### src/rtl/serial_add_ctrl_pkg.sv
// Shared definitions for the bit-serial adder controller: FSM state encoding.
package serial_add_ctrl_pkg;

  localparam int unsigned STATE_W = 2;

  typedef enum logic [STATE_W-1:0] {
    S_IDLE = 2'd0,
    S_RUN  = 2'd1,
    S_DONE = 2'd2
  } state_e;

endpackage

### src/rtl/serial_add_ctrl_full_adder.sv
// Single-bit full adder; the only arithmetic element of the serial adder.
module full_adder (
  input  logic A,
  input  logic B,
  input  logic Cin,
  output logic sum,
  output logic cout
);

  assign sum  = A ^ B ^ Cin;
  assign cout = (A & B) | (Cin & (A ^ B));

endmodule

### src/rtl/serial_add_ctrl.sv
// Bit-serial adder controller: LSB-first addition through one full adder,
// one bit per RUN cycle, with registered result, carry, busy and done.
module serial_add_ctrl
  import serial_add_ctrl_pkg::*;
#(
  parameter int unsigned WIDTH = 8
) (
  input  logic             clk,
  input  logic             rst,
  input  logic             start,
  input  logic [WIDTH-1:0] a,
  input  logic [WIDTH-1:0] b,
  input  logic             cin,
  output logic             busy,
  output logic             done,
  output logic [WIDTH-1:0] sum,
  output logic             cout
);

  localparam int unsigned CNT_W = $clog2(WIDTH) + 1;

  state_e             state_q, state_d;
  logic [WIDTH-1:0]   a_q, a_d;
  logic [WIDTH-1:0]   b_q, b_d;
  logic [WIDTH-1:0]   res_q, res_d;
  logic [WIDTH-1:0]   sum_q, sum_d;
  logic [CNT_W-1:0]   cnt_q, cnt_d;
  logic               carry_q, carry_d;
  logic               cout_q, cout_d;
  logic               busy_q, busy_d;
  logic               done_q, done_d;
  logic               fa_sum;
  logic               fa_cout;

  full_adder u_fa (
    .A    (a_q[0]),
    .B    (b_q[0]),
    .Cin  (carry_q),
    .sum  (fa_sum),
    .cout (fa_cout)
  );

  always_ff @(posedge clk or posedge rst) begin
    if (rst) begin
      state_q <= S_IDLE;
      a_q     <= '0;
      b_q     <= '0;
      res_q   <= '0;
      sum_q   <= '0;
      cnt_q   <= '0;
      carry_q <= 1'b0;
      cout_q  <= 1'b0;
      busy_q  <= 1'b0;
      done_q  <= 1'b0;
    end else begin
      state_q <= state_d;
      a_q     <= a_d;
      b_q     <= b_d;
      res_q   <= res_d;
      sum_q   <= sum_d;
      cnt_q   <= cnt_d;
      carry_q <= carry_d;
      cout_q  <= cout_d;
      busy_q  <= busy_d;
      done_q  <= done_d;
    end
  end

  // Next-state and datapath update; start is only honoured from IDLE.
  always_comb begin
    state_d = state_q;
    a_d     = a_q;
    b_d     = b_q;
    res_d   = res_q;
    sum_d   = sum_q;
    cnt_d   = cnt_q;
    carry_d = carry_q;
    cout_d  = cout_q;
    unique case (state_q)
      S_IDLE: begin
        if (start) begin
          a_d     = a;
          b_d     = b;
          carry_d = cin;
          cnt_d   = '0;
          state_d = S_RUN;
        end
      end
      S_RUN: begin
        a_d     = {1'b0, a_q[WIDTH-1:1]};
        b_d     = {1'b0, b_q[WIDTH-1:1]};
        res_d   = {fa_sum, res_q[WIDTH-1:1]};
        carry_d = fa_cout;
        cnt_d   = cnt_q + CNT_W'(1);
        if (cnt_q == CNT_W'(WIDTH - 1)) begin
          state_d = S_DONE;
          sum_d   = res_d;
          cout_d  = fa_cout;
        end
      end
      S_DONE:  state_d = S_IDLE;
      default: state_d = S_IDLE;
    endcase
    busy_d = (state_d != S_IDLE);
    done_d = (state_q == S_DONE);
  end

  assign busy = busy_q;
  assign done = done_q;
  assign sum  = sum_q;
  assign cout = cout_q;

endmodule

### config.mk
export PLATFORM = asap7
export DESIGN_NAME = serial_add_ctrl
export DESIGN_NICKNAME = d
export VERILOG_FILES = /design/src/rtl/serial_add_ctrl_pkg.sv /design/src/rtl/serial_add_ctrl_full_adder.sv /design/src/rtl/serial_add_ctrl.sv
export SDC_FILE = /design/constraint.sdc
export NUM_CORES = 1
export LEC_CHECK = 0
export BUFFER_PORTS_ARGS = -buffer_cell BUFx2_ASAP7_75t_R
export CORE_ASPECT_RATIO = 0.6
export CORE_UTILIZATION = 58
export CORNER = TC
export CTS_BUF_LIST = BUFx2_ASAP7_75t_R
export DETAILED_ROUTE_END_ITERATION = 16
export MAX_ROUTING_LAYER = M5
export PLACE_DENSITY = 0.79
export SLEW_MARGIN = 20
export SYNTH_ARGS = -nofsm -noshare
export SYNTH_HDL_FRONTEND = slang
export SYNTH_SLANG_ARGS = --single-unit
### constraint.sdc
# times in ps, capacitances in fF
create_clock -name clk -period 290 [get_ports clk]
set_input_delay 72.5 -clock clk [delete_from_list [all_inputs] [get_ports clk]]
set_output_delay 72.5 -clock clk [all_outputs]
set_load 2 [all_outputs]
## Yosys cells after proc, flatten, opt, wreduce, memory -nomap -nowiden

Cells that the tools add are included.

- Register bits: 42
- Bits of input ports: 20
- Logic and storage cells: 36

- Reduce and logical (&&, ||, !) cells: 5
- Bitwise logic cells: 5
- Multiplexer cells: 11
- Add/sub/neg operators: 1
- Equality and inequality tests: 4

Operators by type and width:

| operator | count |
|---|---|
| 8-bit case mux with 2 select lines | 2 |
| 8-bit 2-to-1 mux | 2 |
| 4-bit case mux with 2 select lines | 1 |
| 4-bit by 1-bit adder with 4-bit output (second input constant) | 1 |
| 4-bit by 3-bit == test with 1-bit output (second input constant) | 1 |
| 2-bit 2-to-1 mux | 2 |
| 4-bit 2-to-1 mux | 1 |
| 2-bit case mux with 2 select lines | 1 |
| 2-bit AND reduction | 2 |
| 2-bit nonzero test | 2 |
| 1-bit bitwise AND | 2 |
| 2-bit by 1-bit == test with 1-bit output (second input constant) | 1 |
| 2-bit == test (second input constant) | 1 |
| 2-bit logical NOT | 1 |
| 2-bit != test (second input constant) | 1 |
| 1-bit case mux with 2 select lines | 1 |
| 1-bit XOR | 2 |
| 1-bit 2-to-1 mux | 1 |
| 1-bit OR | 1 |

## Logic depth before layout (Yosys ltp)

Gate-level depths: netlist of run 1.

- Depth in word-level cells: 4
- Gate-level depth with buffers: 5
- Mapped depth without buffers: 4

## Modules after synthesis

A second synthesis of run 1 with hierarchy kept.

- Cells, all modules: 195
- Area, all modules: 29.393 µm²

Modules (own cells, without submodules):

| module | area each (µm²) | cells each | times used |
|---|---|---|---|
| serial_add_ctrl | 29.043 | 192 | 1 |
| full_adder | 0.350 | 3 | 1 |

## Least setup slack after synthesis of run 1

Ideal clock, no wire load.

- Kind: register -> register
- Start point: register cnt_q[1]
- End point: register sum_q[7] (netlist: sum[7])
- Cell stages (with the launch flop): 6
- Setup time: 25.7 ps
- Arrival: 210.5 ps
- Clock period less this slack: 236.2 ps
- Slack: 53.8 ps
- Buffers on the path: 1
- Path through: DFFASRHQNx1 > OR3x1 > OR4x2 > BUFx6f > AND2x2 > AOI21x1

- Cells in the longest elaborated chain, start to end: 2

Ends and longest elaborated chain:

| element | line | source |
|---|---|---|
| from (decl) | serial_add_ctrl.sv:27 | `logic [CNT_W-1:0] cnt_q, cnt_d;` |
| from (signal assigned) | serial_add_ctrl.sv:61 | `cnt_q <= cnt_d;` |
| 4-bit by 3-bit == test with 1-bit output | serial_add_ctrl.sv:95 | `if (cnt_q == CNT_W'(WIDTH - 1)) begin` |
| 2-bit AND reduction (no source line) | - |  |
| to (signal assigned) | serial_add_ctrl.sv:60 | `sum_q <= sum_d;` |
| to (decl) | serial_add_ctrl.sv:26 | `logic [WIDTH-1:0] sum_q, sum_d;` |

No other way between the ends.
A chain may end at the register's enable or synchronous reset.

## Final worst setup path of run 1

- Start point: register state_q[0]
- End point: register cnt_q[1]

- Cells in the longest elaborated chain, start to end: 3
- Elaborated cells on any way between the ends: 6
- Those cells by class: eq/ne: 2; mux: 1; reduce/logical: 3

Ends and longest elaborated chain:

| element | line | source |
|---|---|---|
| from (decl) | serial_add_ctrl.sv:22 | `state_e state_q, state_d;` |
| from (signal assigned) | serial_add_ctrl.sv:56 | `state_q <= state_d;` |
| 2-bit by 1-bit == test with 1-bit output / 2-bit logical NOT (equally long branches) | serial_add_ctrl.sv:79 | `unique case (state_q)` |
| 2-bit nonzero test (no source line) / 2-bit != test (equally long branches) | - |  |
| 2-bit AND reduction (no source line) | - |  |

Several ways; a longest one is shown, not always the timed one.

==> summary.txt, run 1 <==
Run status
  • Outcome: completed

GRT
  • Number of global-route vias before repair: ~1600
  • GRT Total Usage: 0.101
  • First-pass GRT wire length: between 700 and 800 um
  • Largest net degree at the start of global routing: 42
  • Final global-route overflow total: 0

Placement
  • GPL Wtd Cong: between 0.5 and 0.6
  • PortBufs: 30
  • Place WS: ~36 ps
  • Post-DP HPWL: about 330 um

Synth
  • Mapped cell area: 26.6 sq um
  • Synth Register Bits: 41
  • Synth Instances: 161
  • Synth top area cells: DFFASRHQNx1, AO222x2, AOI21x1
  • Synth top area share: 0.585
  • Post-synthesis sequential area ratio: 0.585
  • Synthesized area per cell: between 0.15 and 0.2 sq um
  • Synth warn: 1
  • Cell variety after synth: 21
  • Post-synth top area cell: DFFASRHQNx1

STA
  • Final Hold Violating Endpoints: 0
  • Count of final setup violators: 0
  • Min cycle time layout: approximately 260 ps
  • Peak Freq: about 3.8 GHz
  • RSZ-0062 raised after global routing: no
  • Measured slew at the worst slew-check pin: 130 ps
  • Setup TNS: 0 ps
  • Slew headroom: 0.594
  • Final Max Tran Viols: 0
  • Worst Skew: between 5 and 6 ps
  • Final period util: 0.910
  • Worst setup slack after layout: roughly 26 ps

Clocking
  • Htree depth: 2
  • Total CTS buffers: 5
  • CTS tree: built
  • Post CTS Setup Buffer Count: 0
  • Clk Latency, worst-skew pair: roughly 54 ps
  • CTS Root Cell: BUFx2
  • CTS resizes: 0
  • Hold_buf cts: 0
  • Clock transition at the registers of the reported paths: ~35 ps
  • Max clock buf depth: 2
  • Clk sinks: a little over 40

Pwr
  • Leakage: between 15 and 20 nW
  • Pwr Density: around 21000 nW/um^2
  • Max VDD drop: 5820 uV

Critical path
  • Worst Path Required: between 300 and 400 ps
  • Worst reg2reg setup slack: 26 ps
  • WP depth: 5
  • Crit path max fanout: 19
  • Setup crit end kind: flop
  • CP Class: flop to flop
  • Worst r2r path cells: 5
  • Max stage delay on crit path: between 70 and 80 ps
  • Cells along the critical path: INVx1, BUFx3, OAI21x1, OR2x2, AO21x1
  • Family with the most delay on the worst path: compound AO/OA/AOI/OAI gates
  • Startpoint Class: flop
  • WP buf/inv: 2
  • CP max stage cell: DFFASRHQNx1
  • Worst path arrival time: just over 300 ps

Routing
  • WL final: roughly 450 um
  • First-pass detailed-route iteration total: 3
  • Post-DRT Antenna Nets: 0
  • DR vias: 1747
  • DR WL M4: between 40 and 50 um
  • Via density: roughly 6.4
  • WL M2: ~190 um
  • M3 wire len: a little under 200 um
  • Routed length per instance: approximately 1.6 um
  • DRC: 0
  • 1st-iter DRT viols: 85

Layout
  • Final nets: ~260
  • Multi-input combinational cell area: 8.59 sq um
  • Area Overhead vs Synth: 19.8%
  • Number of diodes: 0
  • Share of layout cells above drive strength 1: 0.311
  • Most frequent cells in the layout: DFFASRHQNx1, TIEHIx1, INVx1
  • Reg area: ~16 sq um
  • Layout fillers: approximately 240

Flow run
  • MaxCap Viol Count: 0

Min path
  • Number of cells on the worst hold path: 2
  • Hold Path Class: input pin to flop

Floorplan
  • Die X: around 11 um
  • CORE AREA: between 40 and 50 sq um
  • IO Count: 31
  • # rows: 19
  • Die Area: a little under 80 sq um
  • Die Height: about 7.2 um
  • Starting Density: 0.595
## metal layers
metal / vias to the layer above / track usage / part of all wire
M7: - / - / 0
M6: 0 / - / 0
M5: 0 / 0.0270 / 0.040
M4: 24 / 0.0265 / 0.099
M3: 105 / 0.131 / 0.43
M2: 974 / 0.201 / 0.42
M1: 644 / - / -
## synth_stat cells
master and count:
AND2x2 10, AND4x1 1, OA21x2 1, BUFx3 2, INVx1 37, AO222x2 15
NAND2x1 2, INVx3 1, OR4x2 2, AND3x1 11, OAI21x1 1, NOR3x1 3
OR3x1 2, FAx1 1, AO21x1 7, DFFASRHQNx1 41, TIEHIx1 1, BUFx6f 1
BUFx2 5, AOI21x1 15, OR2x2 2
## path summary, 6_finish.rpt
check | to | startpoint
setup / recovery | cnt_q[1] | state_q[0]
hold / removal | a_q[7] | a[7]
setup reg to reg | cnt_q[1] | state_q[0]
hold reg to reg | sum[0] | res_q[1]
max in group asynchronous | sum[3] | rst
min in group asynchronous | cout | rst
## state kept, by name, indices dropped and copies added (netlist names)
| signal | flops |
|---|---|
| cnt_q | 4 |
| busy | 1 |
| a_q | 8 |
| sum | 8 |
| b_q | 8 |
| cout | 1 |
| res_q | 7 |
| done | 1 |
| state_q | 2 |
| carry_q | 1 |
## kinds of logic after synthesis
kind of cell | Yosys count | share of synthesized area
AO/OA/AOI/OAI | 39 | 0.196
flip-flops | 41 | 0.585
other | 1 | 0.00165
buffers and inverters | 46 | 0.0895
AND/OR/NAND/NOR | 33 | 0.120
adder cells (fa/ha/maj) | 1 | 0.00769
## cell type report
cell class,count,share of cell area
Inverter,38,0.0532
Tie cell,41,0.0564
Clock buffer,6,0.0137
Sequential cell,41,0.489
Clock inverter,2,0.00367
Multi-Input combinational cell,73,0.270
Timing Repair Buffer,34,0.0797
Tap cell,38,0.0348
## per-stage QoR
| stage | hold slack, ps | area (sq um) | util | cells | total power, mW |
|---|---|---|---|---|---|
| floorplan | 58.8 | 28.3 | - | 201 | 0.557 |
| global placement | 63.6 | 31.3 | 0.701 | 265 | 0.601 |
| detailed placement | 63.9 | 31.3 | 0.701 | 265 | 0.608 |
| CTS | 33.2 | 31.8 | 0.713 | 273 | 0.679 |
| global route | 31.0 | 31.8 | 0.713 | 273 | 0.702 |
| finish | 34.0 | 31.8 | 0.713 | 273 | 0.678 |
## power breakdown
group          leakage [nW]  internal [mW]  switching (mW)
clock                 0.512         0.0227          0.0528
combinational          11.0          0.143           0.152
sequential             6.96          0.258          0.0488
total                  18.5          0.424           0.253
No activity file was read; power rests on OpenSTA's default activity.
==> run 2: changes to the inputs <==
--- a/config.mk
+++ b/config.mk
@@ -6,13 +6,15 @@
 export NUM_CORES = 1
 export LEC_CHECK = 0
 export BUFFER_PORTS_ARGS = -buffer_cell BUFx2_ASAP7_75t_R
+export CELL_PAD_IN_SITES_DETAIL_PLACEMENT = 0
+export CELL_PAD_IN_SITES_GLOBAL_PLACEMENT = 1
 export CORE_ASPECT_RATIO = 0.6
-export CORE_UTILIZATION = 58
+export CORE_UTILIZATION = 48
 export CORNER = TC
 export CTS_BUF_LIST = BUFx2_ASAP7_75t_R
 export DETAILED_ROUTE_END_ITERATION = 16
 export MAX_ROUTING_LAYER = M5
-export PLACE_DENSITY = 0.79
+export PLACE_DENSITY = 0.8
 export SLEW_MARGIN = 20
 export SYNTH_ARGS = -nofsm -noshare
 export SYNTH_HDL_FRONTEND = slang
==> summary.txt, run 2 (synthesis results as in run 1) <==
STA
  • Setup TNS: 0 ps (unchanged)
  • Final period util: 0.885 (-0.0250)
  • Final Max Tran Viols: 0 (unchanged)
  • Measured slew at the worst slew-check pin: 125 ps (-4.83 ps)
  • Final Hold Violating Endpoints: 0 (unchanged)
  • Min cycle time layout: 257 ps (-7.25 ps)
  • Worst setup slack after layout: 33.4 ps (+7.25 ps)
  • Peak Freq: 3.90 GHz (+2.8%)
  • Worst Skew: 6.16 ps (+0.441 ps)
  • Count of final setup violators: 0 (unchanged)
  • RSZ-0062 raised after global routing: no
  • Slew headroom: 0.609 (+0.0151)

Clocking
  • Clock transition at the registers of the reported paths: 37 ps (+2 ps)
  • Clk Latency, worst-skew pair: 55 ps (about the same)
  • CTS resizes: 0 (unchanged)
  • Htree depth: 2 (unchanged)
  • Total CTS buffers: 5 (unchanged)
  • Post CTS Setup Buffer Count: 0 (unchanged)
  • CTS tree: built
  • CTS Root Cell: BUFx2
  • Hold_buf cts: 0 (unchanged)
  • Clk sinks: 41 (unchanged)
  • Max clock buf depth: 2 (unchanged)

Run status
  • Outcome: completed

Layout
  • Share of layout cells above drive strength 1: 0.311 (unchanged)
  • Final nets: 255 (unchanged)
  • Final core occ: 0.591 (-0.123)
  • Most frequent cells in the layout: DFFASRHQNx1, TIEHIx1, INVx1
  • Area Overhead vs Synth: 20.5%
  • Layout fillers: 299 (+26%)
  • Number of diodes: 0 (unchanged)

Min path
  • Hold Path Class: input pin to flop

Critical path
  • Crit Reg-Reg Endpoint: cnt_q[3]
  • WP depth: 4 (-1)
  • Setup crit end kind: flop
  • Family with the most delay on the worst path: simple AND/OR/NAND/NOR gates
  • Cells along the critical path: OR3x1, OR4x2, INVx3, OR3x1
  • CP Capture Point: cnt_q[3]
  • Crit path max fanout: 11 (-8)
  • FF-to-FF Start: cnt_q[1]
  • CP Class: flop to flop
  • Worst Path Required: 329 ps (about the same)
  • WP buf/inv: 1 (-1)
  • Max stage delay on crit path: 79 ps (+7 ps)
  • CP max stage cell: DFFASRHQNx1
  • Worst setup path start: cnt_q[1]
  • CP dominant cell by count: OR3x1
  • Startpoint Class: flop
  • Worst path arrival time: 295 ps (-7 ps)
  • Worst reg2reg setup slack: 33 ps (+7 ps)
  • Worst r2r path cells: 4 (-1)

Pwr
  • Sw frac: 0.373 (-0.000773)
  • Pwr Density: 21200 nW/um^2 (-0.40%)
  • Clk pwr share: 0.114 (+0.002)
  • Switching Power: 0.253 mW (about the same)
  • Leakage: 18.6 nW (+1.0%)
  • Max VDD drop: 6420 uV (+10%)
  • Comb power frac: 0.435 (about the same)
  • Total power: 0.679 mW (+0.20%)
  • P_int: 0.426 mW (+0.32%)
  • Sequential share of power: 0.452 (about the same)

Floorplan
  • Starting Density: 0.490 (-0.105)
  • Die X: 11.6 um (+8.1%)
  • Die Height: 7.76 um (+7.2%)
  • CORE AREA: 54.2 sq um (+22%)
  • IO Count: 31 (unchanged)
  • # rows: 21 (+2)
  • Die Area: 90.0 sq um (+16%)

Flow run
  • MaxCap Viol Count: 0 (unchanged)

GRT
  • First-pass GRT wire length: 755 um (+0.67%)
  • Final global-route overflow total: 0 (unchanged)
  • Number of global-route vias before repair: 1705 (+3.7%)
  • GRT Total Usage: 0.0851 (-0.0156)
  • Largest net degree at the start of global routing: 42 (unchanged)

Placement
  • Post-DP HPWL: 329 um (+0.89%)
  • PortBufs: 30 (unchanged)
  • Place WS: 39.0 ps (+3.39 ps)
  • GPL Wtd Cong: 0.546 (+0.57%)

Routing
  • First-pass detailed-route iteration total: 4 (+1)
  • DR vias: 1746 (-0.057%)
  • 1st-iter DRT viols: 105 (+24%)
  • DRC: 0 (unchanged)
  • WL final: 447 um (+0.22%)
  • Via density: 6.30 (-1.5%)
  • Routed length per instance: 1.61 um (-1.2%)
  • Post-DRT Antenna Nets: 0 (unchanged)
run 2: metrics by stage:
stage | hold slack, ps | instance area (sq um) | instances
3_5_place_dp | 63.8 | 31.4 | 269
6_report | 32.6 | 32.0 | 277
3_3_place_gp | 63.5 | 31.4 | 269
4_1_cts | 30.5 | 32.0 | 277
2_1_floorplan | 58.8 | 28.3 | 201
5_1_grt | 29.1 | 32.0 | 277
run 2: worst min-delay path by stage:
stage               slack (ps)  startpoint     end  cells past startpoint
floorplan                   59    res_q[1]  sum[0]                      1
global placement            64    res_q[1]  sum[0]                      1
detailed placement          64    res_q[1]  sum[0]                      1
CTS                         30        b[7]  b_q[7]                      2
global route                29        a[7]  a_q[7]                      2
finish                      33        b[7]  b_q[7]                      2
run 2: metal layers:
layer / wire length (um) / part of all wire / vias up / global-route usage
M6: 0 / 0 / 0 / -
M5: 19 / 0.043 / 0 / 0.0208
M1: - / - / 644 / -
M2: 197 / 0.44 / 975 / 0.168
M3: 194 / 0.43 / 102 / 0.111
M4: 36 / 0.081 / 25 / 0.0234
M7: 0 / 0 / - / -
run 2: cell type report:
class,count,area [sq um],share of cell area
Inverter,38,1.69,0.0528
Timing Repair Buffer,34,2.60,0.0811
Sequential cell,41,15.5,0.486
Clock inverter,2,0.131,0.00410
Multi-Input combinational cell,73,8.59,0.268
Clock buffer,6,0.437,0.0137
Tie cell,41,1.79,0.0560
Tap cell,42,1.22,0.0383
run 2: power by group through the flow:
stage               registers (mW)  clock network (mW)  logic (mW)
finish                       0.307              0.0772       0.295
global route                 0.312              0.0836       0.312
CTS                          0.307              0.0785       0.297
detailed placement           0.313                   0       0.297
global placement             0.312                   0       0.291
floorplan                    0.305                   0       0.252
==> run 3: changes to the inputs <==
--- a/config.mk
+++ b/config.mk
@@ -9,12 +9,12 @@
 export CELL_PAD_IN_SITES_DETAIL_PLACEMENT = 0
 export CELL_PAD_IN_SITES_GLOBAL_PLACEMENT = 1
 export CORE_ASPECT_RATIO = 0.6
-export CORE_UTILIZATION = 48
+export CORE_UTILIZATION = 24
 export CORNER = TC
-export CTS_BUF_LIST = BUFx2_ASAP7_75t_R
+export CTS_BUF_LIST = BUFx16f_ASAP7_75t_R
 export DETAILED_ROUTE_END_ITERATION = 16
 export MAX_ROUTING_LAYER = M5
-export PLACE_DENSITY = 0.8
+export PLACE_DENSITY = 0.45
 export SLEW_MARGIN = 20
 export SYNTH_ARGS = -nofsm -noshare
 export SYNTH_HDL_FRONTEND = slang
==> summary.txt, run 3 (synthesis results as in run 1) <==
Run status
  • Outcome: completed

Clocking
  • CTS Root Cell: BUFx16f
  • Clk Latency, worst-skew pair: 40 ps (-15 ps)
  • Clk sinks: 41 (unchanged)
  • Max clock buf depth: 2 (unchanged)
  • CTS tree: built
  • Clock transition at the registers of the reported paths: 10 ps (-26 ps)
  • Htree depth: 2 (unchanged)
  • Hold_buf cts: 0 (unchanged)
  • CTS resizes: 0 (unchanged)
  • Post CTS Setup Buffer Count: 0 (unchanged)
  • Total CTS buffers: 5 (unchanged)

Critical path
  • Setup crit end kind: flop
  • Worst path arrival time: 272 ps (-23 ps)
  • Worst Path Required: 312 ps (-17 ps)
  • Startpoint Class: flop
  • Worst r2r path cells: 4 (unchanged)
  • Worst reg2reg setup slack: 40 ps (+6 ps)
  • Crit Reg-Reg Endpoint: cnt_q[3]
  • CP Class: flop to flop
  • FF-to-FF Start: cnt_q[0]
  • Crit path max fanout: 11 (unchanged)

Flow run
  • MaxCap Viol Count: 0 (unchanged)

GRT
  • Busiest layer in global routing: M2
  • Global Route M2 Usage: 0.124 (-0.0435)
  • Final global-route overflow total: 0 (unchanged)
  • Number of global-route vias before repair: 1641 (-3.8%)
  • GRT Total Usage: 0.0590 (-0.0261)
  • GR Util M4: 0.0194 (-0.00399)
  • Largest net degree at the start of global routing: 42 (unchanged)
  • Global-route M3 utilization: 0.0653 (-0.0457)
  • First-pass GRT wire length: 869 um (+15%)

Layout
  • Number of diodes: 0 (unchanged)
  • Share of layout cells above drive strength 1: 0.307 (-0.00392)
  • Most frequent cells in the layout: DFFASRHQNx1, TIEHIx1, INVx1
  • Final nets: 258 (+1.2%)
  • Layout fillers: 528 (+77%)
  • Area Overhead vs Synth: 27.5%

STA
  • Setup TNS: 0 ps (unchanged)
  • Worst setup slack after layout: 39.6 ps (+6.26 ps)
  • Final Max Tran Viols: 0 (unchanged)
  • Peak Freq: 3.99 GHz (+2.5%)
  • Final Hold Violating Endpoints: 0 (unchanged)
  • Slew headroom: 0.589 (-0.0207)
  • Final period util: 0.863 (-0.0216)
  • Count of final setup violators: 0 (unchanged)
  • Worst Skew: 1.84 ps (-4.33 ps)
  • RSZ-0062 raised after global routing: no
  • Min cycle time layout: 250 ps (-6.26 ps)
  • Worst hold slack: 54.6 ps (+22.0 ps)
  • Measured slew at the worst slew-check pin: 132 ps (+6.61 ps)

Floorplan
  • CORE AREA: 106 sq um (+95%)
  • Die X: 15.6 um (+34%)
  • Die Area: 158 sq um (+76%)
  • Die Height: 10.1 um (+31%)
  • # rows: 29 (+38%)
  • Starting Density: 0.251 (-0.239)
  • IO Count: 31 (unchanged)

Min path
  • Hold Path Class: input pin to flop
  • Worst Min Path Start: b[7]
  • Worst hold endpoint: b_q[7]
  • Number of cells on the worst hold path: 2 (unchanged)

Placement
  • Place WS: 42.3 ps (+3.23 ps)
  • Post-DP HPWL: 379 um (+15%)
  • PortBufs: 30 (unchanged)
  • GPL Wtd Cong: 0.556 (+1.8%)

Routing
  • First-pass detailed-route iteration total: 3 (-1)
  • Post-DRT Antenna Nets: 0 (unchanged)
  • WL M2: 291 um (+48%)
  • M3 wire len: 201 um (+3.6%)
  • Via density: 5.83 (-7.4%)
  • DRC: 0 (unchanged)
  • WL final: 547 um (+22%)
  • 1st-iter DRT viols: 66 (-37%)
  • DR WL M4: 34 um (-5.6%)
  • Routed length per instance: 1.85 um (+15%)
  • DR vias: 1727 (-1.1%)

Pwr
  • Pwr Density: 23800 nW/um^2 (+12%)
  • Max VDD drop: 3920 uV (-39%)
  • Leakage: 21.0 nW (+13%)
-- run 3: worst max-delay path, cell delays in order (launching register included) --
cell	delay, ps
DFFASRHQNx1	71
OR3x1	38
OR4x2	66
INVx3	32
OR3x1	22
-- run 3: final cells by class --
| class | count | area (sq um) | area share |
|---|---|---|---|
| flip-flops and latches | 41 | 15.5 | 0.459 |
| multi-input cells | 73 | 8.59 | 0.254 |
| repair buffers | 37 | 2.80 | 0.0827 |
| tie cells | 41 | 1.79 | 0.0530 |
| inverters | 38 | 1.69 | 0.0500 |
| well taps | 58 | 1.69 | 0.0500 |
| clock inverters | 3 | 0.131 | 0.00388 |
| clock buffers | 5 | 1.60 | 0.0474 |
-- run 3: how the worst max path moves through the flow --
stage              from  endpoint  slack [ps]  depth (start not counted)
2_1_floorplan  cnt_q[1]    sum[7]          54                          5
3_3_place_gp   cnt_q[0]  cnt_q[3]          46                          4
3_5_place_dp   cnt_q[0]  cnt_q[3]          42                          4
4_1_cts        cnt_q[0]  cnt_q[3]          38                          4
5_1_grt        cnt_q[1]  cnt_q[3]          30                          4
6_report       cnt_q[0]  cnt_q[3]          40                          4
-- run 3: per-stage QoR --
step                utilization  cell area (sq um)  total power, mW  cells
floorplan                     -               28.3            0.557    201
global placement          0.304               32.1            0.627    288
detailed placement        0.304               32.1            0.624    288
CTS                       0.320               33.8            0.812    296
global route              0.320               33.8            0.839    296
finish                    0.320               33.8            0.806    296
-- run 3: per-layer routing --
layer,part of all wire,vias to the layer above
M3,0.37,64
M6,0,0
M5,0.037,0
M7,0,-
M2,0.53,990
M4,0.062,23
M1,-,650
-- run 3: report_power, final --
part / internal (mW) / switching (mW) / leakage, nW
logic: 0.152 / 0.153 / 11.4
clock network: 0.121 / 0.0661 / 2.63
registers: 0.262 / 0.0522 / 6.96
total: 0.534 / 0.271 / 21.0
